$ cat src/rtl/piso_serializer.sv
// Framed parallel-in/serial-out transmitter: start bit, data MSB first, stop bit.
// Define PISO_PARITY_EN to insert an even-parity bit between the data and the stop bit.
module piso_serializer #(
    parameter int WIDTH = 8
) (
    input  logic             clk,
    input  logic             rst,
    input  logic [WIDTH-1:0] din,
    input  logic             load,
    output logic             ready,
    output logic             so,
    output logic             busy,
    output logic             done
);

    localparam int CW = $clog2(WIDTH) + 1;

    typedef enum logic [2:0] {
        IDLE,
        START,
        DATA,
`ifdef PISO_PARITY_EN
        PARITY,
`endif
        STOP
    } state_t;

    state_t           state_reg, state_next;
    logic [WIDTH-1:0] sreg_reg, sreg_next;
    logic [CW-1:0]    cnt_reg, cnt_next;
    logic             so_reg, so_next;
    logic             done_reg, done_next;
    logic             busy_reg, busy_next;
    logic             accept;

`ifdef PISO_PARITY_EN
    logic par_reg, par_next;
`endif

    assign ready  = (state_reg == IDLE) || (state_reg == STOP);
    assign accept = load && ready;
    assign so     = so_reg;
    assign busy   = busy_reg;
    assign done   = done_reg;

    // so/done are computed for the state being entered, so they appear registered
    // in the same cycle the state does.
    always_comb begin
        state_next = state_reg;
        sreg_next  = sreg_reg;
        cnt_next   = cnt_reg;
        so_next    = 1'b0;
        done_next  = 1'b0;
`ifdef PISO_PARITY_EN
        par_next   = par_reg;
`endif
        case (state_reg)
            IDLE, STOP: begin
                if (accept) begin
                    state_next = START;
                    sreg_next  = din;
                    cnt_next   = '0;
                    so_next    = 1'b1;
`ifdef PISO_PARITY_EN
                    par_next   = ^din;
`endif
                end else begin
                    state_next = IDLE;
                end
            end
            START, DATA: begin
                // Counter holds at WIDTH once the last data bit is out.
                if (state_reg == DATA && cnt_reg == CW'(WIDTH)) begin
`ifdef PISO_PARITY_EN
                    state_next = PARITY;
                    so_next    = par_reg;
`else
                    state_next = STOP;
                    done_next  = 1'b1;
`endif
                end else begin
                    state_next = DATA;
                    so_next    = sreg_reg[WIDTH-1];
                    sreg_next  = {sreg_reg[WIDTH-2:0], 1'b0};
                    cnt_next   = cnt_reg + CW'(1);
                end
            end
`ifdef PISO_PARITY_EN
            PARITY: begin
                state_next = STOP;
                done_next  = 1'b1;
            end
`endif
            default: state_next = IDLE;
        endcase
        busy_next = (state_next != IDLE);
    end

    always_ff @(posedge clk) begin
        if (rst) begin
            state_reg <= IDLE;
            sreg_reg  <= '0;
            cnt_reg   <= '0;
            so_reg    <= 1'b0;
            done_reg  <= 1'b0;
            busy_reg  <= 1'b0;
`ifdef PISO_PARITY_EN
            par_reg   <= 1'b0;
`endif
        end else begin
            state_reg <= state_next;
            sreg_reg  <= sreg_next;
            cnt_reg   <= cnt_next;
            so_reg    <= so_next;
            done_reg  <= done_next;
            busy_reg  <= busy_next;
`ifdef PISO_PARITY_EN
            par_reg   <= par_next;
`endif
        end
    end

endmodule
$ cat config.mk
export PLATFORM = asap7
export DESIGN_NAME = piso_serializer
export DESIGN_NICKNAME = d
export VERILOG_FILES = /design/src/rtl/piso_serializer.sv
export SDC_FILE = /design/constraint.sdc
export NUM_CORES = 1
export LEC_CHECK = 0
export BUFFER_PORTS_ARGS = -buffer_cell BUFx2_ASAP7_75t_R
export CORE_ASPECT_RATIO = 1.5
export CORE_UTILIZATION = 36
export CORNER = WC
export DETAILED_ROUTE_END_ITERATION = 12
export GPL_ROUTABILITY_DRIVEN = 0
export PLACE_DENSITY = 0.67
export SKIP_CTS_REPAIR_TIMING = 1
export SLEW_MARGIN = 20
export SYNTH_ARGS = -nofsm -noshare
export SYNTH_HDL_FRONTEND = slang
export SYNTH_SLANG_ARGS = --single-unit
$ cat constraint.sdc
# times in ps, capacitances in fF
create_clock -name clk -period 460 [get_ports clk]
set_input_delay 46 -clock clk [delete_from_list [all_inputs] [get_ports clk]]
set_output_delay 46 -clock clk [all_outputs]
set_load 0.5 [all_outputs]
==> flow_metrics.tcl, run 1 <==
set metrics [dict create \
    status "finished, final reports clean" \
    hold_viol 0 \
    drt_iter0_markers 8 \
    drtAntennaViolNets 0 \
    power_density_nw_per_um2 5746 \
    routed.top_layer "M5" \
    report.final.setup_viol 0 \
    clockRootBuffer "BUFx2" \
    timing.setup.tns_ps 0 \
    largest_reg_flops 8 \
    worst_slack_ps 72.57 \
    ys_warn_count 1 \
    m2_length_um 67 \
    synth_compound_area_share_pct 26.06 \
    synth_comb_area_leader "compound AO/OA/AOI/OAI gates" \
    worstPathMaxFanout 13 \
    wl_m3_um 93 \
    synth-main-ff-cell "DFFHQNx1" \
    min_period_over_period_pct 84.22 \
    r2r_start "state_reg[1]$_SDFF_PP0_" \
    gr-total-overflow 0 \
    grt_usage_pct 4.222 \
    nNetsFinal 119 \
    crit_family "simple AND/OR/NAND/NOR gates" \
    ys_seq_area_share_pct 41.01 \
    crit_path_end_kind "flip-flop" \
    max_freq_ghz 2.581 \
    vias 775 \
    m4_length_um 13 \
    required_ps 525 \
    startpoint_type "flip-flop" \
    cts.sinks 17 \
    arrival_ps 452 \
    wl_um 187 \
    diodes 0 \
    rsz0062_at_grt "no" \
    min_path_type "in -> reg" \
    clk_pin_slew_ps 44 \
    die_w_um 6.731 \
    peakVddDrop_v 0.001393 \
    drive_above_1_share_pct 39.25 \
    pre_cts_slack_ps 75.64 \
    htreeDepth 1 \
    maxCapViolations 0 \
    drc_errors 0 \
    mostFrequentLayoutCell "BUFx2" \
    critPathKind "reg -> reg" \
    crit_chain "XOR2x2 > NOR2x1 > NOR2x1 > OA211x2" \
    cts_buffers 3 \
    synthXorXnorAreaFrac_pct 2.654 \
    synth-simple-area-share_pct 21.35 \
    synthToLayoutAreaGrowth_pct 20.38 \
    worstMarginPinSlew_ps 146.2 \
    slew_viol_final 0 \
    yosys.area_share.adder_pct 0 \
    yosysUniqueCellTypes 24 \
    first_global_vias 783 \
    ioPinCount 15 \
    n_fill_cell 169 \
    clock_latency_ps 66 \
    placementRows 25 \
    leakagePower_nw 154.2 \
    slew_headroom_pct 54.30 \
    syn_nets 103 \
    drt-wirelength-per-cell_um 1.191 \
    crit_path_max_incr_delay_ps 93 \
    power_w 0.00008361 \
    grt_pass1_wl_um 316 \
    layout_common_cells "BUFx2, DFFHQNx1, INVx1" \
    fin_skew_ps 5.932 \
    start_util_pct 38.11 \
    clk_path_buf_depth 2 \
    seqCellArea_um2 4.957 \
    cts_tree "done" \
    critPathSlowestCell "DFFHQNx1" \
    postSynthAreaPerCell_um2 0.1314 \
    fp.dieArea_um2 61.23 \
    finalInstanceArea_um2 14.55 \
    core-area_um2 31.71 \
    multi_input_area_um2 6.051 \
    synthCells 92 \
    cpMostUsedCell "NOR2x1" \
    crit_start "state_reg[1]$_SDFF_PP0_" \
    via_per_inst 4.936 \
    hold_start "rst" \
    dpl_cell_area_um2 14.26 \
    path_buf_inv 0 \
    grt_max_degree 16 \
    dp_hpwl_um 149.1 \
    ys_seq_elements 17 \
    io_buffers 14 \
    finalCriticalPeriod_ps 387.4 \
    syn_area_um2 12.09 \
    first_pass_iters 2 \
    fp.dieH_um 9.097 \
    async_flop_share_pct 0 \
]
==> power by group <==
group / internal (W) / switching (W)
Sequential: 0.0000400 / 0.00000219
Clock: 0.00000688 / 0.0000104
Combinational: 0.0000123 / 0.0000116
Total: 0.0000592 / 0.0000243
==> layer usage <==
layer	up-vias	global-route usage (%)
M1	334	-
M2	398	7.832
M3	31	8.329
M4	12	2.135
M5	0	2.349
M6	0	0
M7	-	0
==> kinds of logic after synthesis <==
kind of cell	count (synthesis)
flip-flops	17
AND/OR/NAND/NOR	28
XOR/XNOR	2
AO/OA/AOI/OAI	27
buffers and inverters	18
==> stage by stage <==
step,hold WS [ps],utilization [%],std cells
2_1_floorplan,62.81,-,92
3_3_place_gp,96.50,44.97,153
3_5_place_dp,96.44,44.97,153
4_1_cts,17.31,45.89,157
5_1_grt,14.73,45.89,157
6_report,18.14,45.89,157
==> path summary, 6_finish.rpt <==
| path | cells after the start | endpoint | slack, ps |
|---|---|---|---|
| min reg2reg | 2 | sreg_reg[5]$_SDFFE_PP0P_ | 102 |
| max reg2reg | 4 | sreg_reg[1]$_SDFFE_PP0P_ | 73 |
| max | 4 | sreg_reg[1]$_SDFFE_PP0P_ | 73 |
| min | 2 | state_reg[0]$_SDFF_PP0_ | 18 |
==> worst reg2reg max path: cells and delay by family (launching register included) <==
family           cells  stage delay, ps
AO/OA/AOI/OAI        1              70
XOR/XNOR             1              63
flip-flops           1              93
AND/OR/NAND/NOR      2             162
==> cell type report <==
class	instances	area share (%)
Tap cell	50	10.02
Multi-Input combinational cell	57	41.58
Timing Repair Buffer	16	8.016
Inverter	13	4.309
Sequential cell	17	34.07
Clock buffer	4	2.004
==> synthesized netlist by cell type, types with 2 or more instances <==
cell,n,area share [%]
AND2x2,7,5.1
AND3x1,3,2.2
AO21x1,8,5.8
AOI211x1,6,8.7
BUFx2,3,1.8
DFFHQNx1,17,41
INVx1,12,4.3
NOR2x1,11,8.0
OA21x2,9,7.6
XOR2x2,2,2.7
(Power assumes the default switching activity.)
==> run 2, diff against run 1 <==
- clock period: 460 -> 381 ps (I/O delays scaled with it)
==> run 2 against run 1 <==
  * Non-clock buffer count grew 3
  * Combinational power is 26% higher
  * Register-to-register slack lost 55 ps
  * Fmax up 6.6%
  * Core utilization grew 1.1 points
  * Worst setup slack got worse by 55 ps
  * Power rose by 30%
==> flow_metrics.tcl, run 2 (synthesized netlist as in run 1, its figures left out) <==
set metrics [dict create \
    cts_buffers 3 \
    dp_hpwl_um 147.6 \
    clk_pin_slew_ps 46 \
    finalInstanceArea_um2 14.92 \
    hold_start "rst" \
    dpl_cell_area_um2 14.49 \
    first_pass_iters 2 \
    ioPinCount 15 \
    drc_errors 0 \
    leakagePower_nw 161.8 \
    seqPwrFrac_pct 46.4 \
    nNetsFinal 122 \
    core-area_um2 31.71 \
    clockRootBuffer "BUFx2" \
    crit_start "state_reg[0]$_SDFF_PP0_" \
    drt_iter0_markers 5 \
    critPathKind "reg -> reg" \
    timing.setup.tns_ps 0 \
    hold_end "state_reg[0]$_SDFF_PP0_" \
    report.final.setup_viol 0 \
    cpMostUsedCell "NOR2x1" \
    drive_above_1_share_pct 40.91 \
    post-route-util_pct 47.03 \
    drtAntennaViolNets 0 \
    p_clk_share_pct 25.7 \
    r2r_start "state_reg[0]$_SDFF_PP0_" \
    clk_path_buf_depth 2 \
    worstMarginPinSlew_ps 94.87 \
    fp.dieH_um 9.097 \
    grt_pass1_wl_um 310 \
    hold_viol 0 \
    grt_max_degree 12 \
    maxCapViolations 0 \
    start_util_pct 38.11 \
    worst_hold_slack_ps 11.19 \
    synthToLayoutAreaGrowth_pct 23.40 \
    combPwrFrac_pct 27.9 \
    arrival_ps 410 \
    status "finished, final reports clean" \
    wl_um 184 \
    hold_path_depth 2 \
    io_buffers 14 \
    rsz0062_at_grt "no" \
    p_switching_w 0.00002983 \
    crit_chain "XOR2x2 > NOR2x1 > NOR2x1 > OA211x2" \
    r2r-end "sreg_reg[1]$_SDFFE_PP0P_" \
    r2r_slack_ps 18 \
    power_density_nw_per_um2 7289 \
    first_global_vias 814 \
    switching_share_pct 27.43 \
    max_freq_ghz 2.751 \
    n_fill_cell 157 \
    crit_path_end_kind "flip-flop" \
    m4_length_um 13 \
    fin_skew_ps 4.272 \
    startpoint_type "flip-flop" \
    gr-total-overflow 0 \
    die_w_um 6.731 \
    intPower_w 0.00007873 \
    min_path_type "in -> reg" \
    slew_viol_final 0 \
    cts.sinks 17 \
    grt_usage_pct 4.233 \
    mostFrequentLayoutCell "BUFx2" \
    cts_tree "done" \
    diodes 0 \
    m2_length_um 69 \
    rr_worst_depth 4 \
    worstPathMaxFanout 8 \
    crit_path_max_incr_delay_ps 93 \
    routed.top_layer "M5" \
    vias 801 \
    finalCriticalPeriod_ps 363.4 \
    critPathSlowestCell "DFFHQNx1" \
    via_per_inst 5.006 \
    min_period_over_period_pct 95.39 \
    htreeDepth 1 \
    required_ps 427 \
    drt-wirelength-per-cell_um 1.150 \
    peakVddDrop_v 0.001724 \
    placementRows 25 \
    largest_reg_flops 8 \
    layout_common_cells "BUFx2, DFFHQNx1, INVx1" \
    fp.dieArea_um2 61.23 \
    clock_latency_ps 65 \
    slew_headroom_pct 70.35 \
    wl_m3_um 91 \
]
## run 2: changes by cell type in the layout (fill, tap and decap cells not counted)
cell,before,now
BUFx3,0,1
BUFx10,0,1
BUFx2,20,21
## run 2: stage by stage
step / setup slack (ps) / cells / total power [W]
floorplan: 19.87 / 92 / 0.00007787
global placement: 31.58 / 156 / 0.00008255
detailed placement: 23.49 / 156 / 0.00008276
CTS: 19.55 / 160 / 0.0001093
global route: 7.943 / 160 / 0.0001120
finish: 17.55 / 160 / 0.0001087
## run 2: routing by layer
| metal | vias to the layer above | GRT usage (%) |
|---|---|---|
| M7 | - | 0 |
| M2 | 410 | 7.951 |
| M4 | 14 | 1.851 |
| M6 | 0 | 0 |
| M3 | 37 | 8.434 |
| M5 | 0 | 2.420 |
| M1 | 340 | - |
## run 2: worst max path at each step
stage                               end  slack (ps)  cells after the start
3_3_place_gp   sreg_reg[1]$_SDFFE_PP0P_          32                      4
5_1_grt        sreg_reg[1]$_SDFFE_PP0P_           8                      4
3_5_place_dp   sreg_reg[1]$_SDFFE_PP0P_          23                      4
2_1_floorplan  sreg_reg[1]$_SDFFE_PP0P_          20                      5
6_report       sreg_reg[1]$_SDFFE_PP0P_          18                      4
4_1_cts        sreg_reg[1]$_SDFFE_PP0P_          20                      4
## run 2: power groups by stage
stage          Sequential, W  Combinational (W)  Clock (W)
2_1_floorplan      0.0000523          0.0000256          0
3_3_place_gp       0.0000523          0.0000303          0
3_5_place_dp       0.0000523          0.0000305          0
4_1_cts            0.0000505          0.0000306  0.0000282
5_1_grt            0.0000507          0.0000318  0.0000295
6_report           0.0000505          0.0000303  0.0000279
## run 2: layout make-up
cell class | count | area [um^2] | area share, %
Clock buffer | 4 | 0.4228 | 2.835
Inverter | 13 | 0.6269 | 4.203
Multi-Input combinational cell | 57 | 6.051 | 40.57
Sequential cell | 17 | 4.957 | 33.24
Tap cell | 50 | 1.458 | 9.775
Timing Repair Buffer | 19 | 1.400 | 9.384
## run 2: worst max-delay path: cells and delay by family (launching register included)
kind             cells  cell delay [ps]
flip-flops           1               92
AO/OA/AOI/OAI        1               58
AND/OR/NAND/NOR      2              110
XOR/XNOR             1               83
==> run 3, diff against run 2 <==
- ABC_AREA: not set -> 1
- ABC_CLOCK_PERIOD_IN_PS: not set -> 381
- CAP_MARGIN: not set -> 0
- PLACE_DENSITY: 0.67 -> 0.66
==> run 3 against run 2 <==
  * Wire length grew 29%
  * Core utilization is 0.12 points lower
  * Worst hold slack worse by 4.9 ps
  * Die area increased by 15%
  * Critical path type is now reg -> out
  * Highest routed layer unchanged
==> flow_metrics.tcl, run 3 <==
set metrics [dict create \
    synth_comb_area_leader "simple AND/OR/NAND/NOR gates" \
    power_w 0.0001278 \
    cts_buffers 3 \
    hold_viol 0 \
    dp_hpwl_um 193.2 \
    synth_compound_area_share_pct 13.14 \
    path_buf_inv 2 \
    dpl_cell_area_um2 17.47 \
    async_flop_share_pct 0 \
    rr_worst_depth 7 \
    crit_family "flip-flops" \
    cts.sinks 17 \
    synth_area_leaders "DFFHQNx1, NAND2x1, NOR2x2, NOR2x1, OAI21x1" \
    clk_path_buf_depth 2 \
    hold_path_depth 3 \
    timing.setup.tns_ps 0 \
    synthCells 120 \
    first_global_vias 953 \
    cpMostUsedCell "BUFx2" \
    syn_nets 131 \
    clk_pin_slew_ps 52 \
    drive_above_1_share_pct 31.72 \
    clockRootBuffer "BUFx2" \
    drc_errors 0 \
    layout_common_cells "NAND2x1, BUFx2, INVx1" \
    fp.dieH_um 9.782 \
    crit_cells 3 \
    place_inst 193 \
    layoutNonFillerInstCount 201 \
    first_pass_iters 2 \
    ys_seq_elements 17 \
    drt-wirelength-per-cell_um 1.179 \
    status "finished, final reports clean" \
    via_per_inst 4.567 \
    synthXorXnorAreaFrac_pct 2.207 \
    netlist_top_cells_count "NAND2x1, INVx1, DFFHQNx1" \
    core-area_um2 38.78 \
    peakVddDrop_v 0.002765 \
    ys_seq_area_share_pct 34.10 \
    synthToLayoutAreaGrowth_pct 25.18 \
    grt_pass1_wl_um 391 \
    synth-simple-area-share_pct 42.53 \
    diodes 0 \
    slew_viol_final 0 \
    leakagePower_nw 183.8 \
    min_path_type "in -> reg" \
    min_period_over_period_pct 97.26 \
    wl_um 237 \
    required_ps 343 \
    syn_area_um2 14.54 \
    crit_chain "XNOR2x2 > BUFx2 > BUFx2" \
    drt_iter0_markers 7 \
    maxCapViolations 0 \
    critPathKind "reg -> out" \
    yosys.area_share.adder_pct 0 \
    crit_path_max_incr_delay_ps 99 \
    synth-main-ff-cell "DFFHQNx1" \
    yosys.area.top_type "DFFHQNx1" \
    synth_most_common_cell "NAND2x1" \
    htreeDepth 1 \
    finalInstanceArea_um2 18.20 \
    grt_max_degree 11 \
    clock_latency_ps 69 \
    gr-total-overflow 0 \
    vias 918 \
    postSynthAreaPerCell_um2 0.1211 \
    start_util_pct 37.48 \
    fin_skew_ps 7.757 \
    critPathSlowestCell "DFFHQNx1" \
    drtAntennaViolNets 0 \
    ioPinCount 15 \
    n_fill_cell 204 \
    die_w_um 7.188 \
    report.final.setup_viol 0 \
    power_density_nw_per_um2 7021 \
    fp.dieArea_um2 70.31 \
    worstPathMaxFanout 10 \
    arrival_ps 332 \
    mostFrequentLayoutCell "NAND2x1" \
    finalCriticalPeriod_ps 370.6 \
    startpoint_type "flip-flop" \
    largest_reg_flops 8 \
    ys_warn_count 1 \
    synth_top_area_share_pct 34.10 \
    crit_path_end_kind "primary output" \
    cts_tree "done" \
    worstMarginPinSlew_ps 150.3 \
    yosysUniqueCellTypes 21 \
    nNetsFinal 157 \
    grt_usage_pct 4.489 \
    io_buffers 14 \
    placementRows 28 \
    max_freq_ghz 2.699 \
    slew_headroom_pct 53.03 \
]
run 3: cell types whose count changed after synthesis, sizes merged, moves of 2 or more:
cell and change:
AOI211 -6, AND2 -7, INV +9, BUF -3, AOI21 +4, NOR2 +12
AND3 -2, AO21 -6, NAND2 +30, OAI21 +8, OA21 -8
run 3: layout make-up:
class	count	area (um^2)	area share (%)
clock buffer	4	0.4228	2.324
inverter	22	0.9769	5.369
multi-input combinational	79	8.413	46.23
sequential	17	4.957	27.24
tap	56	1.633	8.974
timing repair buffer	23	1.793	9.856
run 3: report_power, final:
part	switching (W)	leakage (nW)	internal (W)
Clock	0.0000137	7.07	0.0000149
Combinational	0.0000282	130	0.0000183
Sequential	0.00000268	47.0	0.0000498
run 3: kinds of logic (layout without fill, tap and decap cells):
group           after synthesis  after routing
xor+xnor                      2              2
flops                        17             17
compound gates               17             17
buf+inv                      24             49
simple gates                 60             60
run 3: stage by stage:
step	setup slack (ps)	hold slack, ps	util (%)
detailed placement	39.11	65.97	45.04
global route	-2.376	1.732	46.92
CTS	-4.621	-17.64	46.13
finish	10.42	6.271	46.92
floorplan	44.35	33.45	-
global placement	45.11	65.73	45.04
run 3: worst reg2reg max path, stage by stage, from the launching register on:
cell      delay, ps
DFFHQNx1        100
BUFx2            43
XOR2x2           70
BUFx3            49
NAND2x1          20
NAND2x1          24
OAI21x1          22
NOR2x2           19
run 3: worst paths after layout:
kind / startpoint / to / slack (ps)
setup / recovery: state_reg[1]$_SDFF_PP0_ / ready / 10
hold / removal: rst / done$_SDFF_PP0_ / 6
setup reg to reg: state_reg[1]$_SDFF_PP0_ / sreg_reg[5]$_SDFFE_PP0P_ / 11
hold reg to reg: sreg_reg[0]$_SDFFE_PP0P_ / sreg_reg[0]$_SDFFE_PP0P_ / 76
run 3: routing by layer:
layer  global-route usage, %  routed length, um  part of all wire, %  vias up
M7                         0                  0                    0        -
M6                         0                  0                    0        0
M5                     2.884                 11                  4.6        0
M4                    0.9063                 14                  5.9        7
M3                     9.845                131                   55       28
M2                     7.954                 80                   34      475
M1                         -                  -                    -      408
